This run uses the IHP SG13G2 PDK with a modified .lib file. The gates' delay, capacitance and power values were changed, so the results differ from those of the original IHP SG13G2. The other PDK files (.lef, .gds, wire RC) are unchanged.

==> src/rtl/dram_bus_arbiter_pkg.sv <==
// dram_bus_arbiter_pkg: shared owner/state encoding and default widths
package dram_bus_arbiter_pkg;
  localparam int ADDR_W_DEF = 32;
  localparam int DATA_W_DEF = 32;
  typedef enum logic [1:0] {
    ST_IDLE = 2'b00,
    ST_GNT0 = 2'b01,
    ST_GNT1 = 2'b10
  } state_t;
endpackage

==> src/rtl/dram_bus_arbiter_if.sv <==
// dram_bus_arbiter_if: one master's single-beat req/ack channel
// master: drives req/we/lock/addr/wdata, receives ack/rdata; slave: the arbiter side
interface dram_bus_arbiter_if
  import dram_bus_arbiter_pkg::*;
#(
  parameter int ADDR_W = ADDR_W_DEF,
  parameter int DATA_W = DATA_W_DEF
);
  logic              req;
  logic              we;
  logic              lock;
  logic [ADDR_W-1:0] addr;
  logic [DATA_W-1:0] wdata;
  logic              ack;
  logic [DATA_W-1:0] rdata;
  modport master(output req, we, lock, addr, wdata, input ack, rdata);
  modport slave(input req, we, lock, addr, wdata, output ack, rdata);
endinterface

==> src/rtl/dram_bus_arbiter_rr_arb2.sv <==
// dram_bus_arbiter_rr_arb2: next owner / round-robin pointer / hold count for two masters
// in: req, lock (bit 0 = m0), state, rr_ptr, hold_cnt; out: nxt_state, nxt_ptr, nxt_hold
module dram_bus_arbiter_rr_arb2
  import dram_bus_arbiter_pkg::*;
#(
  parameter int MAX_HOLD = 8,
  parameter int HOLD_W   = 4
) (
  input  logic [1:0]        req,
  input  logic [1:0]        lock,
  input  state_t            state,
  input  logic              rr_ptr,
  input  logic [HOLD_W-1:0] hold_cnt,
  output state_t            nxt_state,
  output logic              nxt_ptr,
  output logic [HOLD_W-1:0] nxt_hold
);
  logic cur, both, keep, win;
  // win: 1 selects m1; keep: locked owner stays while its hold budget lasts
  always_comb begin
    cur       = state == ST_GNT1;
    both      = &req;
    keep      = both && state != ST_IDLE && lock[cur] && hold_cnt < HOLD_W'(MAX_HOLD - 1);
    win       = !both ? req[1] : state == ST_IDLE ? rr_ptr : keep ? cur : !cur;
    nxt_state = ~|req ? ST_IDLE : win ? ST_GNT1 : ST_GNT0;
    nxt_ptr   = both && !keep ? !win : rr_ptr;
    nxt_hold  = keep ? hold_cnt + 1'b1 : '0;
  end
endmodule

==> src/rtl/dram_bus_arbiter.sv <==
// dram_bus_arbiter: round-robin arbiter sharing one DRAM/MMIO port between CPU (m0) and loader (m1)
// ports: clk, rst_n (async, active low), m0/m1 request channels, bus_* shared port, owner status
module dram_bus_arbiter
  import dram_bus_arbiter_pkg::*;
#(
  parameter int ADDR_W   = ADDR_W_DEF,
  parameter int DATA_W   = DATA_W_DEF,
  parameter int MAX_HOLD = 8,
  parameter int HOLD_W   = 4
) (
  input  logic                clk,
  input  logic                rst_n,
  dram_bus_arbiter_if.slave   m0,
  dram_bus_arbiter_if.slave   m1,
  output logic [ADDR_W-1:0]   bus_addr,
  output logic                bus_we,
  output logic [DATA_W-1:0]   bus_wdata,
  input  logic [DATA_W-1:0]   bus_rdata,
  output logic [1:0]          owner
);
  state_t            state, nxt_state;
  logic              rr_ptr, nxt_ptr, a0, a1;
  logic [HOLD_W-1:0] hold_cnt, nxt_hold;
  dram_bus_arbiter_rr_arb2 #(.MAX_HOLD(MAX_HOLD), .HOLD_W(HOLD_W)) u_arb (
    .req      ({m1.req, m0.req}),
    .lock     ({m1.lock, m0.lock}),
    .state    (state),
    .rr_ptr   (rr_ptr),
    .hold_cnt (hold_cnt),
    .nxt_state(nxt_state),
    .nxt_ptr  (nxt_ptr),
    .nxt_hold (nxt_hold)
  );
  always_ff @(posedge clk or negedge rst_n)
    if (!rst_n) begin
      state    <= ST_IDLE;
      rr_ptr   <= 1'b0;
      hold_cnt <= '0;
    end else begin
      state    <= nxt_state;
      rr_ptr   <= nxt_ptr;
      hold_cnt <= nxt_hold;
    end
  // outputs depend only on registered state, so async reset clears them at once
  always_comb begin
    a0        = state == ST_GNT0 && m0.req;
    a1        = state == ST_GNT1 && m1.req;
    m0.ack    = a0;
    m1.ack    = a1;
    m0.rdata  = a0 ? bus_rdata : '0;
    m1.rdata  = a1 ? bus_rdata : '0;
    bus_we    = (a0 & m0.we) | (a1 & m1.we);
    bus_addr  = state == ST_GNT0 ? m0.addr : state == ST_GNT1 ? m1.addr : '0;
    bus_wdata = state == ST_GNT0 ? m0.wdata : state == ST_GNT1 ? m1.wdata : '0;
    owner     = state;
  end
endmodule

==> src/flat_wrapper.sv <==
// flat-port wrapper written by rule: the top's interface ports become plain ports
module dram_bus_arbiter_flat import dram_bus_arbiter_pkg::*;
#(
  parameter int ADDR_W   = ADDR_W_DEF,
  parameter int DATA_W   = DATA_W_DEF,
  parameter int MAX_HOLD = 8,
  parameter int HOLD_W   = 4
)
  (clk, rst_n, bus_addr, bus_we, bus_wdata, bus_rdata, owner, m0_req, m0_we, m0_lock, m0_addr, m0_wdata, m0_ack, m0_rdata, m1_req, m1_we, m1_lock, m1_addr, m1_wdata, m1_ack, m1_rdata);
  dram_bus_arbiter_if #(.ADDR_W(ADDR_W), .DATA_W(DATA_W)) m0_i ();
  dram_bus_arbiter_if #(.ADDR_W(ADDR_W), .DATA_W(DATA_W)) m1_i ();
  input  logic clk;
  input  logic rst_n;
  output logic [ADDR_W-1:0] bus_addr;
  output logic bus_we;
  output logic [DATA_W-1:0] bus_wdata;
  input  logic [DATA_W-1:0] bus_rdata;
  output logic [1:0] owner;
  input wire logic [$bits(m0_i.req)-1:0] m0_req;
  input wire logic [$bits(m0_i.we)-1:0] m0_we;
  input wire logic [$bits(m0_i.lock)-1:0] m0_lock;
  input wire logic [$bits(m0_i.addr)-1:0] m0_addr;
  input wire logic [$bits(m0_i.wdata)-1:0] m0_wdata;
  output wire logic [$bits(m0_i.ack)-1:0] m0_ack;
  output wire logic [$bits(m0_i.rdata)-1:0] m0_rdata;
  input wire logic [$bits(m1_i.req)-1:0] m1_req;
  input wire logic [$bits(m1_i.we)-1:0] m1_we;
  input wire logic [$bits(m1_i.lock)-1:0] m1_lock;
  input wire logic [$bits(m1_i.addr)-1:0] m1_addr;
  input wire logic [$bits(m1_i.wdata)-1:0] m1_wdata;
  output wire logic [$bits(m1_i.ack)-1:0] m1_ack;
  output wire logic [$bits(m1_i.rdata)-1:0] m1_rdata;
  assign m0_i.req = m0_req;
  assign m0_i.we = m0_we;
  assign m0_i.lock = m0_lock;
  assign m0_i.addr = m0_addr;
  assign m0_i.wdata = m0_wdata;
  assign m0_ack = m0_i.ack;
  assign m0_rdata = m0_i.rdata;
  assign m1_i.req = m1_req;
  assign m1_i.we = m1_we;
  assign m1_i.lock = m1_lock;
  assign m1_i.addr = m1_addr;
  assign m1_i.wdata = m1_wdata;
  assign m1_ack = m1_i.ack;
  assign m1_rdata = m1_i.rdata;
  dram_bus_arbiter #(.ADDR_W(ADDR_W), .DATA_W(DATA_W), .MAX_HOLD(MAX_HOLD), .HOLD_W(HOLD_W)) u_core (.clk(clk), .rst_n(rst_n), .m0(m0_i), .m1(m1_i), .bus_addr(bus_addr), .bus_we(bus_we), .bus_wdata(bus_wdata), .bus_rdata(bus_rdata), .owner(owner));
endmodule
==> config.mk <==
export PLATFORM = ihp-sg13g2
export DESIGN_NAME = dram_bus_arbiter_flat
export DESIGN_NICKNAME = d
export VERILOG_FILES = /design/src/rtl/dram_bus_arbiter_pkg.sv /design/src/rtl/dram_bus_arbiter_if.sv /design/src/rtl/dram_bus_arbiter_rr_arb2.sv /design/src/rtl/dram_bus_arbiter.sv /design/src/flat_wrapper.sv
export SDC_FILE = /design/constraint.sdc
export NUM_CORES = 1
export LEC_CHECK = 0
export CAP_MARGIN = 20
export CORE_AREA = 18 18 86 89
export CTS_CLUSTER_SIZE = 6
export DETAILED_ROUTE_END_ITERATION = 6
export DIE_AREA = 0 0 104 107
export DONT_BUFFER_PORTS = 1
export LIB_FILES = /design/modified/sg13g2_stdcell_typ_1p20V_25C.lib
export PLACE_DENSITY_LB_ADDON = 0.3
export SYNTH_ARGS = -nofsm -noshare
export SYNTH_HDL_FRONTEND = slang
export SYNTH_HIERARCHICAL = 1
export SYNTH_SLANG_ARGS = --single-unit
==> constraint.sdc <==
create_clock -name clk -period 1.2 [get_ports clk]
set_input_delay 0.3 -clock clk [delete_from_list [all_inputs] [get_ports clk]]
set_output_delay 0.3 -clock clk [all_outputs]
set_load 0.05 [all_outputs]
==> ihp-sg13g2_excerpts/config.mk <==
# Some lines of ihp-sg13g2/config.mk
# A value set with ?= is a default, which the design's own settings replace.
export DONT_USE_CELLS += \
sg13g2_lgcp_1 \
sg13g2_sighold \
sg13g2_slgcp_1 \
sg13g2_dfrbp_2
export MIN_ROUTING_LAYER    ?= Metal2
export MAX_ROUTING_LAYER    ?= Metal5
==> ihp-sg13g2_excerpts/tech.lef <==
# Some lines of ihp-sg13g2/lef/sg13g2_tech.lef
LAYER Metal1
  TYPE ROUTING ;
  DIRECTION HORIZONTAL ;
  PITCH 0.42 ;
  WIDTH 0.16 ;
END Metal1
LAYER Metal2
  TYPE ROUTING ;
  DIRECTION VERTICAL ;
  PITCH 0.48 ;
  WIDTH 0.20 ;
END Metal2
LAYER Metal3
  TYPE ROUTING ;
  DIRECTION HORIZONTAL ;
  PITCH 0.42 ;
  WIDTH 0.20 ;
END Metal3
LAYER Metal4
  TYPE ROUTING ;
  DIRECTION VERTICAL ;
  PITCH 0.48 ;
  WIDTH 0.20 ;
END Metal4
LAYER Metal5
  TYPE ROUTING ;
  DIRECTION HORIZONTAL ;
  PITCH 0.42 ;
  WIDTH 0.20 ;
END Metal5
# Some lines of ihp-sg13g2/lef/sg13g2_stdcell.lef
SITE CoreSite
  CLASS CORE ;
  SIZE 0.48 BY 3.78 ;
END CoreSite
==> ihp-sg13g2_excerpts/setRC.tcl <==
# Some lines of ihp-sg13g2/setRC.tcl
# kohm/um and pF/um, for estimates until the routed wires are extracted.
set_layer_rc -layer Metal2 -resistance 2.53519E-03 -capacitance 1.69121E-04
set_layer_rc -layer Metal3 -resistance 1.54329E-03 -capacitance 1.82832E-04
set_layer_rc -layer Metal4 -resistance 6.31424E-04 -capacitance 1.66454E-04
set_layer_rc -layer Metal5 -resistance 6.84051E-04 -capacitance 8.57431E-05
set_wire_rc -signal -resistance 2.07259E-03 -capacitance 1.73072E-04
set_wire_rc -clock -resistance 2.48603E-03 -capacitance 1.44812E-04
==> ihp-sg13g2_excerpts/modified/cells.lib <==
/* modified .lib: these are not the original PDK's values */
/* Excerpt of the modified library that the flow read. Cells: for some kinds of gate, the type with
   the most instances after synthesis (run 1). Some cells of the worst setup path after synthesis
   (run 1) are included. Delay tables are given for some arcs of that path, cut to the rows and
   columns near its slews and loads. Further tables are examples, with their first few index points
   only. Everything else is left out. */
/* /design/modified/sg13g2_stdcell_typ_1p20V_25C.lib (modified) */
library (sg13g2_stdcell_typ_1p20V_25C) {
  delay_model : table_lookup;
  capacitive_load_unit (1,pf);
  leakage_power_unit : "1pW";
  time_unit : "1ns";
  voltage_unit : "1V";
  input_threshold_pct_fall : 50;
  input_threshold_pct_rise : 50;
  nom_voltage : 1.2;
  output_threshold_pct_fall : 50;
  output_threshold_pct_rise : 50;
  slew_lower_threshold_pct_fall : 20;
  slew_lower_threshold_pct_rise : 20;
  slew_upper_threshold_pct_fall : 80;
  slew_upper_threshold_pct_rise : 80;
  power_lut_template (POWER_7x7ds1) {
    variable_1 : input_transition_time;
    variable_2 : total_output_net_capacitance;
  }
  lu_table_template (TIMING_DELAY_7x7ds1) {
    variable_1 : input_net_transition;
    variable_2 : total_output_net_capacitance;
  }
  cell (sg13g2_a22oi_1) {
    area : 10.8486;
    cell_leakage_power : 63.8779;
    pin (Y) {
      direction : "output";
      function : "!((A1*A2)+(B1*B2))";
      timing () {
        related_pin : "A1";
        timing_sense : negative_unate;
        timing_type : combinational;
        cell_rise (TIMING_DELAY_7x7ds1) {
          index_1 ("0.0186, 0.0966, 0.174");
          index_2 ("0.001, 0.0234");
          values ( \
            "0.0600236, 0.205961", \
            "0.0910511, 0.24293", \
            "0.109502, 0.273703" \
          );
        }
      }
      internal_power () {
        related_pin : "B2";
        rise_power (POWER_7x7ds1) {
          index_1 ("0.0186, 0.0966, 0.174");
          index_2 ("0.001, 0.0234, 0.039");
          values ( \
            "0.00256344, 0.0028055, 0.00279382", \
            "0.00230112, 0.00258151, 0.00264136", \
            "0.00235303, 0.00256228, 0.00255382" \
          );
        }
      }
    }
    pin (A1) {
      direction : "input";
      capacitance : 0.00316568;
    }
    pin (A2) {
      direction : "input";
      capacitance : 0.0031576;
    }
    pin (B1) {
      direction : "input";
      capacitance : 0.00309863;
    }
    pin (B2) {
      direction : "input";
      capacitance : 0.0030757;
    }
  }
  cell (sg13g2_and2_1) {
    area : 9.072;
    cell_leakage_power : 89.4465;
    pin (X) {
      direction : "output";
      function : "(A*B)";
      timing () {
        related_pin : "B";
        timing_sense : positive_unate;
        timing_type : combinational;
        cell_rise (TIMING_DELAY_7x7ds1) {
          index_1 ("0.0186, 0.0966");
          index_2 ("0.001, 0.0234, 0.039, 0.0648");
          values ( \
            "0.0574002, 0.113163, 0.148471, 0.20648", \
            "0.0824434, 0.138845, 0.174199, 0.232231" \
          );
        }
      }
      internal_power () {
        related_pin : "B";
        rise_power (POWER_7x7ds1) {
          index_1 ("0.0186, 0.0966");
          index_2 ("0.001, 0.0234, 0.039");
          values ( \
            "0.00723111, 0.00760355, 0.00760573", \
            "0.00700298, 0.00733637, 0.00742552" \
          );
        }
      }
    }
    pin (A) {
      direction : "input";
      capacitance : 0.00251713;
    }
    pin (B) {
      direction : "input";
      capacitance : 0.00251076;
    }
  }
  cell (sg13g2_buf_2) {
    area : 9.072;
    cell_leakage_power : 78.0643;
    pin (X) {
      direction : "output";
      function : "A";
      timing () {
        related_pin : "A";
        timing_sense : positive_unate;
        timing_type : combinational;
        cell_rise (TIMING_DELAY_7x7ds1) {
          index_1 ("0.0186, 0.0966, 0.174");
          index_2 ("0.001, 0.0468");
          values ( \
            "0.0381264, 0.0858174", \
            "0.0635857, 0.112012", \
            "0.0800584, 0.129492" \
          );
        }
      }
    }
    pin (A) {
      direction : "input";
      capacitance : 0.00335265;
    }
  }
  cell (sg13g2_buf_8) {
    area : 23.5872;
    pin (X) {
      direction : "output";
      function : "A";
      timing () {
        related_pin : "A";
        timing_sense : positive_unate;
        timing_type : combinational;
        cell_rise (TIMING_DELAY_7x7ds1) {
          index_1 ("0.0186, 0.0966, 0.174");
          index_2 ("0.001, 0.1872");
          values ( \
            "0.0379919, 0.0875235", \
            "0.0637014, 0.114033", \
            "0.0804277, 0.132094" \
          );
        }
      }
    }
    pin (A) {
      direction : "input";
      capacitance : 0.0109642;
    }
  }
  cell (sg13g2_dfrbpq_1) {
    area : 48.9888;
    cell_leakage_power : 245.048;
    pin (Q) {
      direction : "output";
      function : "IQ";
      timing () {
        related_pin : "CLK";
        timing_sense : non_unate;
        timing_type : rising_edge;
        cell_rise (TIMING_DELAY_7x7ds1) {
          index_1 ("0.0186, 0.0966");
          index_2 ("0.0648, 0.108, 0.18");
          values ( \
            "0.340109, 0.460847, 0.662016", \
            "0.378392, 0.49921, 0.700507" \
          );
        }
      }
    }
    pin (CLK) {
      direction : "input";
      capacitance : 0.00307434;
    }
    pin (D) {
      direction : "input";
      capacitance : 0.00157578;
    }
    pin (RESET_B) {
      direction : "input";
      capacitance : 0.00564619;
    }
    ff (IQ,IQN) {
      clear : "RESET_B'";
      clocked_on : "CLK";
      next_state : "D";
    }
  }
  cell (sg13g2_inv_1) {
    area : 5.4432;
    cell_leakage_power : 35.9118;
    pin (Y) {
      direction : "output";
      function : "!(A)";
      timing () {
        related_pin : "A";
        timing_sense : negative_unate;
        timing_type : combinational;
        cell_rise (TIMING_DELAY_7x7ds1) {
          index_1 ("0.0186, 0.0966, 0.174");
          index_2 ("0.001, 0.0234");
          values ( \
            "0.0160405, 0.0662196", \
            "0.0310701, 0.0993556", \
            "0.0385783, 0.125603" \
          );
        }
      }
      internal_power () {
        related_pin : "A";
        rise_power (POWER_7x7ds1) {
          index_1 ("0.0186, 0.0966, 0.174");
          index_2 ("0.001, 0.0234");
          values ( \
            "0.00136653, 0.00175728", \
            "0.00136613, 0.00153977", \
            "0.00153126, 0.00148964" \
          );
        }
      }
    }
    pin (A) {
      direction : "input";
      capacitance : 0.00263805;
    }
  }
  cell (sg13g2_mux2_1) {
    area : 18.144;
    cell_leakage_power : 197.071;
    pin (X) {
      direction : "output";
      function : "(!S*A0)+(S*A1)";
      timing () {
        related_pin : "A0";
        timing_sense : positive_unate;
        timing_type : combinational;
        cell_rise (TIMING_DELAY_7x7ds1) {
          index_1 ("0.0186, 0.0966, 0.174");
          index_2 ("0.001, 0.0234");
          values ( \
            "0.0629876, 0.119291", \
            "0.0913016, 0.14787", \
            "0.110569, 0.16785" \
          );
        }
      }
    }
    pin (A0) {
      direction : "input";
      capacitance : 0.00286397;
    }
    pin (A1) {
      direction : "input";
      capacitance : 0.00297115;
    }
    pin (S) {
      direction : "input";
      capacitance : 0.00520182;
    }
  }
  cell (sg13g2_nand2_1) {
    area : 7.2576;
    cell_leakage_power : 59.3093;
    pin (Y) {
      direction : "output";
      function : "!(A*B)";
      timing () {
        related_pin : "A";
        timing_sense : negative_unate;
        timing_type : combinational;
        cell_rise (TIMING_DELAY_7x7ds1) {
          index_1 ("0.0186, 0.0966, 0.174");
          index_2 ("0.001, 0.0234, 0.039");
          values ( \
            "0.0174929, 0.0668824, 0.100174", \
            "0.0336533, 0.099725, 0.134204", \
            "0.0417181, 0.125747, 0.164344" \
          );
        }
      }
    }
    pin (A) {
      direction : "input";
      capacitance : 0.00274163;
    }
    pin (B) {
      direction : "input";
      capacitance : 0.00282921;
    }
  }
  cell (sg13g2_nor2_1) {
    area : 7.2576;
    cell_leakage_power : 70.485;
    pin (Y) {
      direction : "output";
      function : "!(A+B)";
    }
    pin (A) {
      direction : "input";
      capacitance : 0.00273661;
    }
    pin (B) {
      direction : "input";
      capacitance : 0.00262715;
    }
  }
  cell (sg13g2_nor2b_2) {
    area : 12.7008;
    pin (Y) {
      direction : "output";
      function : "!(A+!B_N)";
      timing () {
        related_pin : "B_N";
        timing_sense : positive_unate;
        timing_type : combinational;
        cell_rise (TIMING_DELAY_7x7ds1) {
          index_1 ("0.174, 0.3294");
          index_2 ("0.001, 0.0468");
          values ( \
            "0.134739, 0.264258", \
            "0.169951, 0.300989" \
          );
        }
      }
    }
    pin (A) {
      direction : "input";
      capacitance : 0.00510449;
    }
    pin (B_N) {
      direction : "input";
      capacitance : 0.00241242;
    }
  }
  cell (sg13g2_o21ai_1) {
    area : 9.072;
    cell_leakage_power : 103.845;
    pin (Y) {
      direction : "output";
      function : "!((A1+A2)*B1)";
      timing () {
        related_pin : "A1";
        timing_sense : negative_unate;
        timing_type : combinational;
        cell_rise (TIMING_DELAY_7x7ds1) {
          index_1 ("0.0186, 0.0966");
          index_2 ("0.001, 0.0234");
          values ( \
            "0.0507995, 0.169957", \
            "0.0724647, 0.194584" \
          );
        }
      }
    }
    pin (A1) {
      direction : "input";
      capacitance : 0.00343898;
    }
    pin (A2) {
      direction : "input";
      capacitance : 0.00340741;
    }
    pin (B1) {
      direction : "input";
      capacitance : 0.00327382;
    }
  }
  cell (sg13g2_or3_1) {
    area : 12.7008;
    cell_leakage_power : 75.5923;
    pin (X) {
      direction : "output";
      function : "(A+B+C)";
      timing () {
        related_pin : "A";
        timing_sense : positive_unate;
        timing_type : combinational;
        cell_rise (TIMING_DELAY_7x7ds1) {
          index_1 ("0.0186, 0.0966, 0.174");
          index_2 ("0.001, 0.0234, 0.039");
          values ( \
            "0.0645564, 0.132197, 0.175907", \
            "0.105442, 0.173477, 0.217147", \
            "0.133239, 0.202366, 0.245998" \
          );
        }
      }
    }
    pin (A) {
      direction : "input";
      capacitance : 0.00332061;
    }
    pin (B) {
      direction : "input";
      capacitance : 0.00323537;
    }
    pin (C) {
      direction : "input";
      capacitance : 0.00307594;
    }
  }
  cell (sg13g2_tielo) {
    area : 7.2576;
    cell_leakage_power : 43.386;
    pin (L_LO) {
      direction : "output";
      function : "0";
    }
  }
  cell (sg13g2_xnor2_1) {
    area : 14.5152;
    cell_leakage_power : 109.07;
    pin (Y) {
      direction : "output";
      function : "!(A^B)";
      timing () {
        related_pin : "A";
        timing_sense : non_unate;
        timing_type : combinational;
        cell_rise (TIMING_DELAY_7x7ds1) {
          index_1 ("0.0186, 0.0966");
          index_2 ("0.001, 0.0234");
          values ( \
            "0.0587478, 0.201328", \
            "0.0884928, 0.23607" \
          );
        }
      }
    }
    pin (A) {
      direction : "input";
      capacitance : 0.00477852;
    }
    pin (B) {
      direction : "input";
      capacitance : 0.00432506;
    }
  }
}
# results with the modified .lib
# The excerpt's cells in the synthesized netlist (run 1)
# lib_cell count total_area_um2
set synth_cell_usage {}
lappend synth_cell_usage {and2_1 66 598.8}
lappend synth_cell_usage {inv_1 66 359.3}
lappend synth_cell_usage {a22oi_1 64 694.3}
lappend synth_cell_usage {buf_2 14 127.0}
lappend synth_cell_usage {dfrbpq_1 7 342.9}
lappend synth_cell_usage {buf_8 6 141.5}
lappend synth_cell_usage {nor2_1 6 43.5}
lappend synth_cell_usage {nand2_1 5 36.3}
lappend synth_cell_usage {nor2b_2 2 25.4}
lappend synth_cell_usage {mux2_1 1 18.1}
lappend synth_cell_usage {xnor2_1 1 14.5}
lappend synth_cell_usage {or3_1 1 12.7}
lappend synth_cell_usage {o21ai_1 1 9.1}
lappend synth_cell_usage {tielo 1 7.3}
lappend synth_cell_usage {{other types (10)} 14 139.7}
lappend synth_cell_usage {{all cells} 255 2570.4}

# Worst setup path after synthesis (run 1), arc by arc
# OpenSTA, ideal clock, no wires.
dict set report synth_launch {
  kind {reg2out}
  launch_clk_at_ns 0.0000
}
# lib_cell pins edges in_slew_ns fanout load_cap_pF arc_delay_ns
set synth_arcs {}
lappend synth_arcs {dfrbpq_1 {CLK to Q} {rise to rise} 0.0000 6 0.0667 0.3364}
lappend synth_arcs {nor2b_2 {B_N to Y} {rise to rise} 0.2795 3 0.0089 0.1812}
lappend synth_arcs {and2_1 {B to X} {rise to rise} 0.0781 1 0.0034 0.0826}
lappend synth_arcs {buf_2 {A to X} {rise to rise} 0.0238 6 0.0411 0.0816}
lappend synth_arcs {buf_8 {A to X} {rise to rise} 0.0633 10 0.0731 0.0721}
lappend synth_arcs {and2_1 {B to X} {rise to rise} 0.0345 1 0.0500 0.1784}
dict set report synth_path_end {
  arrival_ns 0.9323
  required_ns 0.9000
  path_slack_ns -0.0323
}

# results with the modified .lib
==> results of run 1 <==
metrics by stage:
stage	hold WS (ps)	worst slack, ps	cells	cell area [um^2]
floorplan	262	80.4	255	2580
global placement	275	131	400	5630
cells in the mapped netlist:
cell type and instances:
nand3b_1 1, tielo 1, buf_8 6, nor2b_2 2, dfrbpq_1 7, a21o_1 1
xnor2_1 1, or3_1 1, nand2_1 5, and3_1 1, mux2_1 1, nor2_1 6
inv_1 66, and2_1 66, a221oi_1 1, o21ai_1 1, buf_2 14, nor4_1 1
a22oi_1 64, nand3_1 2, a21oi_1 2, buf_1 3, nor2b_1 1, nor3_1 1
kinds of logic after synthesis:
family | synth area share (%)
muxes | 0.706
xor gates and xnor gates | 0.565
and+or+nand+nor | 30.7
AOI/OAI and AO/OA | 29.1
buffers and inverters | 25.3
other | 0.282
DFF | 13.3
==> impl_metrics.env, run 1 <==
export IMPL_fp_dieW_um=104
export IMPL_synth_top_area_cell="a22oi_1"
export IMPL_firstError="[ERROR DPL-0038] Utilization greater than 100%, impossible to legalize"
export IMPL_haltStage="3_5_place_dp"
export IMPL_initial_utilization_pct=55.9
export IMPL_postSynthAreaPerCell_um2=10.1
export IMPL_syn_inst=255
export IMPL_ys_types=24
export IMPL_rows=18
export IMPL_seq_area_frac_synth_pct=13.3
export IMPL_synth_seq_cells=7
export IMPL_syn_area_um2=2570
export IMPL_yosys_warnings=5
export IMPL_portBuffers=0
export IMPL_outcome="aborted with a tool error"
export IMPL_syn_nets=423
export IMPL_fp_dieH_um=107
export IMPL_routabilityCongestion=0.709
export IMPL_synth_top_cell_area_share_pct=27.0
export IMPL_synth_area_top_cells="a22oi_1 27%, and2_1 23%, inv_1 14%"
export IMPL_ios=301
==> inputs of run 2 (changes only) <==
--- a/config.mk
+++ b/config.mk
@@ -6,13 +6,12 @@
 export NUM_CORES = 1
 export LEC_CHECK = 0
 export CAP_MARGIN = 20
-export CORE_AREA = 18 18 86 89
-export CTS_CLUSTER_SIZE = 6
+export CORE_AREA = 18 18 109 112
 export DETAILED_ROUTE_END_ITERATION = 6
-export DIE_AREA = 0 0 104 107
+export DIE_AREA = 0 0 127 130
 export DONT_BUFFER_PORTS = 1
 export LIB_FILES = /design/modified/sg13g2_stdcell_typ_1p20V_25C.lib
-export PLACE_DENSITY_LB_ADDON = 0.3
+export PLACE_DENSITY_LB_ADDON = 0.15
 export SYNTH_ARGS = -nofsm -noshare
 export SYNTH_HDL_FRONTEND = slang
 export SYNTH_HIERARCHICAL = 1
# results with the modified .lib
==> run 2 against run 1 <==
  * The run now ends clean
  * Synthesized area unchanged
  * Synthesized cell count unchanged
==> impl_metrics.env, run 2 <==
export IMPL_mostFrequentLayoutCells="133 x buf_8, 66 x inv_1, 66 x and2_1, 64 x a22oi_1, 17 x buf_1"
export IMPL_layout_commonest_cell="buf_8"
export IMPL_syn_nets=423
export IMPL_p_leak_nw=143
export IMPL_htreeDepth=1
export IMPL_grt_pass1_vias=2214
export IMPL_outcome="completed"
export IMPL_path_class="reg -> out"
export IMPL_placed_area_um2=5640
export IMPL_crit_fanout=7
export IMPL_startpoint="u_core/owner[0]$_DFF_PN0_"
export IMPL_die_area_um2=16500
export IMPL_fp_dieW_um=127
export IMPL_synth_top_area_cell="a22oi_1"
export IMPL_postSynthAreaPerCell_um2=10.1
export IMPL_r2r_cells=5
export IMPL_cts_tree="done"
export IMPL_cts_buffers=3
export IMPL_ios=301
export IMPL_initial_utilization_pct=31.3
export IMPL_start_kind="flop"
export IMPL_clkTransAtPathRegs_ps=20
export IMPL_synth_area_top_cells="a22oi_1 27%, and2_1 23%, inv_1 14%"
export IMPL_seq_area_frac_synth_pct=13.3
export IMPL_dr_total_vias=2311
export IMPL_vias_per_cell=5.69
export IMPL_synthFlopType="dfrbpq_1"
export IMPL_wl_metal4_um=751
export IMPL_syn2layout_area_growth_pct=126
export IMPL_grt_overflow=0
export IMPL_portBuffers=0
export IMPL_hp_class="in -> async"
export IMPL_ant_nets=0
export IMPL_max_slew_margin_pct=92.4
export IMPL_worst_pin_slew_ps=191
export IMPL_syn_inst=255
export IMPL_drt_total_wl_mm=15.0
export IMPL_maxCapViolCount=0
export IMPL_grt_util_metal3_pct=19.0
export IMPL_synth_common_cells="66 x and2_1, 66 x inv_1, 64 x a22oi_1"
export IMPL_ff_latch_area_um2=347
export IMPL_grt_pass1_wl_mm=19.9
export IMPL_synth_top_cell_area_share_pct=27.0
export IMPL_rows=24
export IMPL_syn_area_um2=2570
export IMPL_required_ps=900
export IMPL_synth_seq_cells=7
export IMPL_arrival_ps=860
export IMPL_cts_sink_count=7
export IMPL_period_share_pct=97.1
export IMPL_tapCellCount=0
export IMPL_antennaDiodeCount=0
export IMPL_grt_busiest_layer="Metal2"
export IMPL_ctsHoldBuffers=0
export IMPL_fin_crit_ps=1160
export IMPL_slew_violations=0
export IMPL_dp_hpwl_mm=14.0
export IMPL_hold_slack_ps=287
export IMPL_hold_viol=0
export IMPL_nets=575
export IMPL_coreArea_um2=8230
export IMPL_layout_drive_gt1_share_pct=39.7
export IMPL_track_usage_pct=11.2
export IMPL_vdd_drop_max_mv=2.68
export IMPL_fp_dieH_um=130
export IMPL_routabilityCongestion=0.677
export IMPL_drc=0
export IMPL_rr_startpoint="u_core/owner[1]$_DFF_PN0_"
export IMPL_setup_viol=0
export IMPL_metal2Wirelength_mm=6.92
export IMPL_dr_pass1_iters=4
export IMPL_power_density_nw_per_um2=277
export IMPL_endpoint_kind="primary output"
export IMPL_wl_metal3_mm=7.20
export IMPL_cts_root_buffer="buf_4"
export IMPL_ys_types=24
export IMPL_top_register="u_core/hold_cnt"
export IMPL_cts_path_max_buffers=2
export IMPL_use_metal2_pct=25.5
export IMPL_yosys_warnings=5
export IMPL_grt_max_degree=9
export IMPL_total_power_mw=1.61
export IMPL_insertion_delay_ps=110
export IMPL_multiInputGateArea_um2=1570
export IMPL_wl_per_cell_um=36.9
export IMPL_fin_worst_skew_ps=0.210
export IMPL_drt_iter0_drc=164
export IMPL_fill_cells=412
export IMPL_max_freq_mhz=859
export IMPL_antenna_found_initial=0
export IMPL_fin_area_um2=5820
export IMPL_fanout_violations=0
export IMPL_r2r_end="u_core/owner[0]$_DFF_PN0_"
export IMPL_largest_reg_flops=4
export IMPL_cp_endpoint="bus_wdata[28]"
export IMPL_r2r_setup_slack_ps=210
export IMPL_grt_use_metal4_pct=0.697
[run 2: cell counts after synthesis]
No cell type changed its count.
[run 2: area by class of cell]
class | instances | share of cell area, %
Clock buffer | 4 | 0.904
Multi-Input combinational cell | 158 | 27.0
Sequential cell | 7 | 5.96
Inverter | 66 | 6.17
Timing Repair Buffer | 170 | 59.8
Tie cell | 1 | 0.125
[run 2: stage by stage]
stage | TNS (ps) | util, % | setup WS, ps | std cells
4_1_cts | 0 | 69.3 | 2.94 | 404
2_1_floorplan | 0 | - | 80.4 | 255
5_1_grt | -132 | 70.7 | -16.9 | 406
6_report | 0 | 70.7 | 35.3 | 406
3_3_place_gp | 0 | 68.5 | 105 | 399
3_5_place_dp | 0 | 68.5 | 65.8 | 399
[run 2: logic make-up (layout without fill, tap and decap cells)]
kind of cell	after synthesis	count (layout)	synth area share [%]
DFF	7	7	13.3
other	1	1	0.282
and+or+nand+nor	87	87	30.7
AOI/OAI and AO/OA	69	69	29.1
xor gates and xnor gates	1	1	0.565
muxes	1	1	0.706
buffers and inverters	89	240	25.3
[run 2: what timing repair did]
item / CTS / global route
pin swaps: 0 / 7
resized for setup: 4 / 20
endpoints found under the setup margin: 14 / 74
setup buffers: 1 / 3
[run 2: report_power, final]
part           total (mW)  internal, mW  switching (mW)
Combinational        1.27         0.449           0.816
Clock               0.132        0.0698          0.0626
Sequential          0.215         0.210         0.00469
Total                1.61         0.729           0.883
[run 2: worst min path at each step]
stage	cells after the start	slack, ps	startpoint	end
3_3_place_gp	2	270	u_core/hold_cnt[2]$_DFF_PN0_	u_core/hold_cnt[2]$_DFF_PN0_
4_1_cts	2	280	u_core/hold_cnt[2]$_DFF_PN0_	u_core/hold_cnt[2]$_DFF_PN0_
2_1_floorplan	1	260	u_core/hold_cnt[0]$_DFF_PN0_	u_core/hold_cnt[0]$_DFF_PN0_
6_report	0	290	rst_n	u_core/hold_cnt[0]$_DFF_PN0_
3_5_place_dp	2	280	u_core/hold_cnt[2]$_DFF_PN0_	u_core/hold_cnt[2]$_DFF_PN0_
5_1_grt	0	280	rst_n	u_core/hold_cnt[0]$_DFF_PN0_
[run 2: worst max-delay path, stage by stage, from the launching register on]
cell,delay (ps)
dfrbpq_2,190
nor2b_2,140
buf_8,70
buf_2,70
buf_4,80
a22oi_1,90
inv_1,50
buf_8,60
[run 2: metal layers]
layer | vias to the layer above | share of wire [%]
Metal3 | 94 | 48
Metal5 | - | 0.87
Metal4 | 6 | 5.0
Metal2 | 1082 | 46
Metal1 | 1129 | -
Note: power is estimated with default switching activity, not from simulation.
==> inputs of run 3 (changes only) <==
--- a/config.mk
+++ b/config.mk
@@ -11,7 +11,7 @@
 export DIE_AREA = 0 0 127 130
 export DONT_BUFFER_PORTS = 1
 export LIB_FILES = /design/modified/sg13g2_stdcell_typ_1p20V_25C.lib
-export PLACE_DENSITY_LB_ADDON = 0.15
+export PLACE_DENSITY_LB_ADDON = 0.05
 export SYNTH_ARGS = -nofsm -noshare
 export SYNTH_HDL_FRONTEND = slang
 export SYNTH_HIERARCHICAL = 1
# results with the modified .lib
==> run 3 against run 2 <==
  * First-iteration DRC count shrank 30%
  * Design area increased by 0.37%
  * Combinational power about the same
  * Clock skew increased by 0.50 ps
  * Cell count increased by 0.25%
  * Critical path type unchanged
  * Critical endpoint is now bus_addr[12]
==> impl_metrics.env, run 3 (same netlist as run 2, synthesis figures left out) <==
export IMPL_period_share_pct=96.5
export IMPL_layout_drive_gt1_share_pct=40.0
export IMPL_initial_utilization_pct=31.3
export IMPL_syn2layout_area_growth_pct=127
export IMPL_grt_pass1_wl_mm=20.3
export IMPL_start_kind="flop"
export IMPL_cts_buffers=3
export IMPL_hold_viol=0
export IMPL_r2r_setup_slack_ps=170
export IMPL_largest_reg_flops=4
export IMPL_nets=576
export IMPL_slew_violations=0
export IMPL_fp_dieH_um=130
export IMPL_coreArea_um2=8230
export IMPL_placed_area_um2=5660
export IMPL_required_ps=900
export IMPL_wl_per_cell_um=36.9
export IMPL_drc=0
export IMPL_post_place_ws_ps=91.4
export IMPL_rr_startpoint="u_core/owner[1]$_DFF_PN0_"
export IMPL_fill_cells=383
export IMPL_insertion_delay_ps=110
export IMPL_r2r_end="u_core/owner[0]$_DFF_PN0_"
export IMPL_ant_nets=0
export IMPL_vias_per_cell=5.66
export IMPL_power_density_nw_per_um2=276
export IMPL_dr_total_vias=2303
export IMPL_path_class="reg -> out"
export IMPL_total_power_mw=1.61
export IMPL_portBuffers=0
export IMPL_drt_total_wl_mm=15.0
export IMPL_outcome="completed"
export IMPL_r2r_cells=5
export IMPL_cts_root_buffer="buf_4"
export IMPL_routabilityCongestion=0.655
export IMPL_ios=301
export IMPL_layout_commonest_cell="buf_8"
export IMPL_fanout_violations=0
export IMPL_p_leak_nw=145
export IMPL_die_area_um2=16500
export IMPL_tapCellCount=0
export IMPL_drt_iter0_drc=115
export IMPL_max_slew_margin_pct=91.5
export IMPL_cts_path_max_buffers=2
export IMPL_fin_worst_skew_ps=0.713
export IMPL_vdd_drop_max_mv=7.97
export IMPL_ctsHoldBuffers=0
export IMPL_grt_overflow=0
export IMPL_arrival_ps=860
export IMPL_setup_viol=0
export IMPL_grt_max_degree=9
export IMPL_cts_sink_count=7
export IMPL_endpoint_kind="primary output"
export IMPL_antennaDiodeCount=0
export IMPL_clkTransAtPathRegs_ps=20
export IMPL_cts_tree="done"
export IMPL_startpoint="u_core/owner[0]$_DFF_PN0_"
export IMPL_hp_class="reg -> reg"
export IMPL_dp_hpwl_mm=14.2
export IMPL_top_register="u_core/hold_cnt"
export IMPL_fin_crit_ps=1160
export IMPL_rows=24
export IMPL_fin_area_um2=5840
export IMPL_dr_pass1_iters=4
export IMPL_cp_endpoint="bus_addr[12]"
export IMPL_maxCapViolCount=0
export IMPL_grt_pass1_vias=2226
export IMPL_crit_fanout=8
export IMPL_htreeDepth=1
export IMPL_track_usage_pct=11.5
export IMPL_rsz0062_at_grt="yes"
export IMPL_worst_pin_slew_ps=213
export IMPL_antenna_found_initial=0
export IMPL_max_freq_mhz=863
export IMPL_mostFrequentLayoutCells="133 x buf_8, 66 x inv_1, 65 x and2_1, 64 x a22oi_1, 17 x buf_1"
export IMPL_fp_dieW_um=127
export IMPL_setup_ws_ps=41.9
-- run 3: cell types whose count changed in the layout (fill, tap and decap cells not counted) --
cell and delta:
and2_2 +1, and2_1 -1, buf_2 -1, buf_4 +2
-- run 3: layout make-up --
class / count / area, um^2 / area share (%)
Multi-Input combinational cell: 158 / 1570 / 27.0
Clock buffer: 4 / 52.6 / 0.901
Sequential cell: 7 / 347 / 5.93
Timing Repair Buffer: 171 / 3500 / 59.9
Inverter: 66 / 359 / 6.15
Tie cell: 1 / 7.26 / 0.124
-- run 3: stage by stage --
stage | cells | hold slack [ps] | setup TNS (ps) | utilization (%)
after floorplan | 255 | 262 | 0 | -
final | 407 | 283 | 0 | 71.0
after global routing | 407 | 288 | -106 | 71.0
after global placement | 401 | 280 | 0 | 68.8
after detailed placement | 401 | 279 | 0 | 68.8
after CTS | 405 | 285 | 0 | 69.6
-- run 3: layer usage --
metal   routed length (um)  part of all wire (%)  GRT usage (%)  vias up
Metal1                   -                     -              -     1133
Metal2                7110                    47           26.0     1114
Metal3                7570                    50           20.4       56
Metal4                 320                   2.1              0        0
Metal5                   0                     0              0        -
-- run 3: where the power goes --
part	switching (mW)	internal, mW
Combinational	0.816	0.456
Clock	0.0574	0.0697
Sequential	0.00498	0.210
Total	0.878	0.736
-- run 3: repair_timing --
item,CTS,global route
pin swaps,0,9
setup buffers,0,2
setup endpoints to repair,22,71
resized for setup,5,25
-- run 3: how the worst min path moves through the flow --
| stage | start | endpoint | cells past startpoint |
|---|---|---|---|
| final | u_core/hold_cnt[2]$_DFF_PN0_ | u_core/hold_cnt[2]$_DFF_PN0_ | 2 |
| after global routing | rst_n | u_core/hold_cnt[1]$_DFF_PN0_ | 0 |
| after CTS | rst_n | u_core/hold_cnt[3]$_DFF_PN0_ | 0 |
| after detailed placement | u_core/hold_cnt[2]$_DFF_PN0_ | u_core/hold_cnt[2]$_DFF_PN0_ | 2 |
| after global placement | u_core/hold_cnt[0]$_DFF_PN0_ | u_core/hold_cnt[0]$_DFF_PN0_ | 1 |
| after floorplan | u_core/hold_cnt[0]$_DFF_PN0_ | u_core/hold_cnt[0]$_DFF_PN0_ | 1 |
-- run 3: worst max-delay path, stage by stage (launching register included) --
cell      delay (ps)
dfrbpq_2         190
nor2b_2          100
buf_2             70
buf_8             50
buf_8             50
buf_4             60
a22oi_1          100
inv_1             60
buf_8             60
==> inputs of run 4 (changes only) <==
--- a/config.mk
+++ b/config.mk
@@ -12,6 +12,7 @@
 export DONT_BUFFER_PORTS = 1
 export LIB_FILES = /design/modified/sg13g2_stdcell_typ_1p20V_25C.lib
 export PLACE_DENSITY_LB_ADDON = 0.05
+export REMOVE_ABC_BUFFERS = 1
 export SYNTH_ARGS = -nofsm -noshare
 export SYNTH_HDL_FRONTEND = slang
 export SYNTH_HIERARCHICAL = 1
# results with the modified .lib
==> run 4 against run 3 <==
  * Non-clock buffer count shrank 2
  * Worst setup slack got worse by 0.87 ps
  * Clock-buffer cell count unchanged
  * Via count up 0.74%
  * Sequential power about the same
  * Cell count is 0.49% lower
  * Largest power group unchanged
  * Design area shrank 0.59%
  * First-iteration DRC count increased by 16%
  * Critical path type unchanged
==> impl_metrics.env, run 4 (same netlist as run 2, synthesis figures left out) <==
export IMPL_cts_path_max_buffers=2
export IMPL_cts_tree="done"
export IMPL_dr_pass1_iters=4
export IMPL_track_usage_pct=11.7
export IMPL_mostFrequentLayoutCells="133 x buf_8, 66 x inv_1, 64 x a22oi_1, 64 x and2_1, 17 x buf_2"
export IMPL_drt_total_wl_mm=15.2
export IMPL_grt_pass1_wl_mm=20.4
export IMPL_power_share_combinational_pct=78.1
export IMPL_wl_metal4_um=255
export IMPL_arrival_ps=860
export IMPL_vias_per_cell=5.73
export IMPL_fanout_violations=0
export IMPL_worst_pin_slew_ps=187
export IMPL_tapCellCount=0
export IMPL_p_sw_share_pct=54.6
export IMPL_required_ps=900
export IMPL_clkTransAtPathRegs_ps=30
export IMPL_crit_path_max_incr_delay_ps=190
export IMPL_cp_top_family="simple AND/OR/NAND/NOR gates"
export IMPL_grt_pass1_vias=2189
export IMPL_power_density_nw_per_um2=278
export IMPL_htreeDepth=1
export IMPL_path_class="reg -> out"
export IMPL_metal2Wirelength_mm=7.65
export IMPL_crit_top_cell="buf_8"
export IMPL_nets=574
export IMPL_cts_buffers=3
export IMPL_max_freq_mhz=863
export IMPL_rows=24
export IMPL_r2r_setup_slack_ps=300
export IMPL_r2r_cells=5
export IMPL_cts_root_buffer="buf_4"
export IMPL_hold_viol=0
export IMPL_grt_max_degree=9
export IMPL_outcome="completed"
export IMPL_wl_metal3_mm=7.31
export IMPL_syn2layout_area_growth_pct=126
export IMPL_portBuffers=0
export IMPL_startpoint="u_core/owner[0]$_DFF_PN0_"
export IMPL_ios=301
export IMPL_setup_viol=0
export IMPL_p_sw_mw=0.883
export IMPL_top_register="u_core/hold_cnt"
export IMPL_period_share_pct=96.6
export IMPL_drt_iter0_drc=133
export IMPL_fp_dieW_um=127
export IMPL_initial_utilization_pct=31.3
export IMPL_crit_fanout=8
export IMPL_layout_drive_gt1_share_pct=40.5
export IMPL_total_power_mw=1.62
export IMPL_slew_violations=0
export IMPL_ant_nets=0
export IMPL_coreArea_um2=8230
export IMPL_max_slew_margin_pct=92.5
export IMPL_dr_total_vias=2320
export IMPL_maxCapViolCount=0
export IMPL_power_share_sequential_pct=13.3
export IMPL_layout_commonest_cell="buf_8"
export IMPL_worstHoldStart="m1_req"
export IMPL_cts_sink_count=7
export IMPL_hold_end="u_core/owner[1]$_DFF_PN0_"
export IMPL_insertion_delay_ps=110
export IMPL_antenna_found_initial=0
export IMPL_dp_hpwl_mm=14.4
export IMPL_antennaDiodeCount=0
export IMPL_clkPwrFrac_pct=8.5
export IMPL_r2r_end="u_core/rr_ptr$_DFF_PN0_"
export IMPL_fin_crit_ps=1160
export IMPL_hold_depth=2
export IMPL_ctsHoldBuffers=0
export IMPL_routabilityCongestion=0.631
export IMPL_hp_class="in -> reg"
export IMPL_endpoint_kind="primary output"
export IMPL_p_int_mw=0.734
export IMPL_crit_buf_inv=3
export IMPL_post_place_cells=398
export IMPL_fin_worst_skew_ps=1.31
export IMPL_die_area_um2=16500
export IMPL_hold_slack_ps=285
export IMPL_vdd_drop_max_mv=3.46
export IMPL_p_leak_nw=145
export IMPL_finalNonFillerCells=405
export IMPL_drc=0
export IMPL_largest_reg_flops=4
export IMPL_crit_chain="nor2b_2 > buf_8 > and2_2 > buf_2 > and2_1 > buf_8"
export IMPL_crit_slowest_cell="dfrbpq_2"
export IMPL_grt_overflow=0
export IMPL_fp_dieH_um=130
export IMPL_rr_startpoint="u_core/owner[0]$_DFF_PN0_"
export IMPL_wl_per_cell_um=37.6
export IMPL_start_kind="flop"
-- run 4: power groups by stage --
stage	Sequential [mW]	Clock (mW)	Combinational [mW]
after floorplan	0.225	0	0.661
after global placement	0.216	0	1.23
after detailed placement	0.217	0	1.24
after CTS	0.216	0.137	1.25
after global routing	0.216	0.147	1.32
final	0.216	0.138	1.26
-- run 4: worst register-to-register path, stage delays in order (launching register included) --
cell and delay [ps]:
dfrbpq_2 190, buf_1 170, nand2_1 110, nor4_1 130
a21o_1 120, mux2_1 80
-- run 4: layout make-up --
class / instances / area [um^2]
Clock buffer: 4 / 52.6
Fill cell: 405 / 2420
Inverter: 66 / 359
Multi-Input combinational cell: 158 / 1580
Sequential cell: 7 / 347
Tie cell: 1 / 7.26
Timing Repair Buffer: 169 / 3460
-- run 4: routing by layer --
metal / part of all wire (%) / vias to the layer above / track usage, %
Metal1: - / 1127 / -
Metal2: 50 / 1128 / 27.4
Metal3: 48 / 65 / 20.0
Metal4: 1.7 / 0 / 0
Metal5: 0 / - / 0
-- run 4: repair_timing --
| action | in CTS | in global routing |
|---|---|---|
| setup buffers | 0 | 3 |
| cloned | 0 | 0 |
| pin swaps | 1 | 7 |
| gates resized for setup | 14 | 19 |
| endpoints found under the setup margin | 95 | 105 |
-- run 4: per-stage QoR --
stage	setup TNS, ps	worst slack, ps	util [%]	cell area, um^2
2_1_floorplan	-97430	-916	-	2280
3_3_place_gp	0	86.9	68.2	5620
3_5_place_dp	0	40.8	68.2	5620
4_1_cts	-0.341	-0.341	69.2	5700
5_1_grt	-1.76	-1.76	70.5	5810
6_report	0	41.0	70.5	5810
-- run 4: worst max-delay path by stage --
stage                    endpoint  slack (ps)  depth (start not counted)
floorplan             m0_rdata[0]        -920                          3
global route         bus_addr[20]          -2                          7
detailed placement  bus_wdata[22]          40                          7
CTS                  bus_addr[14]        -0.3                          6
global placement     bus_addr[20]          90                          6
finish               m0_rdata[21]          40                          6
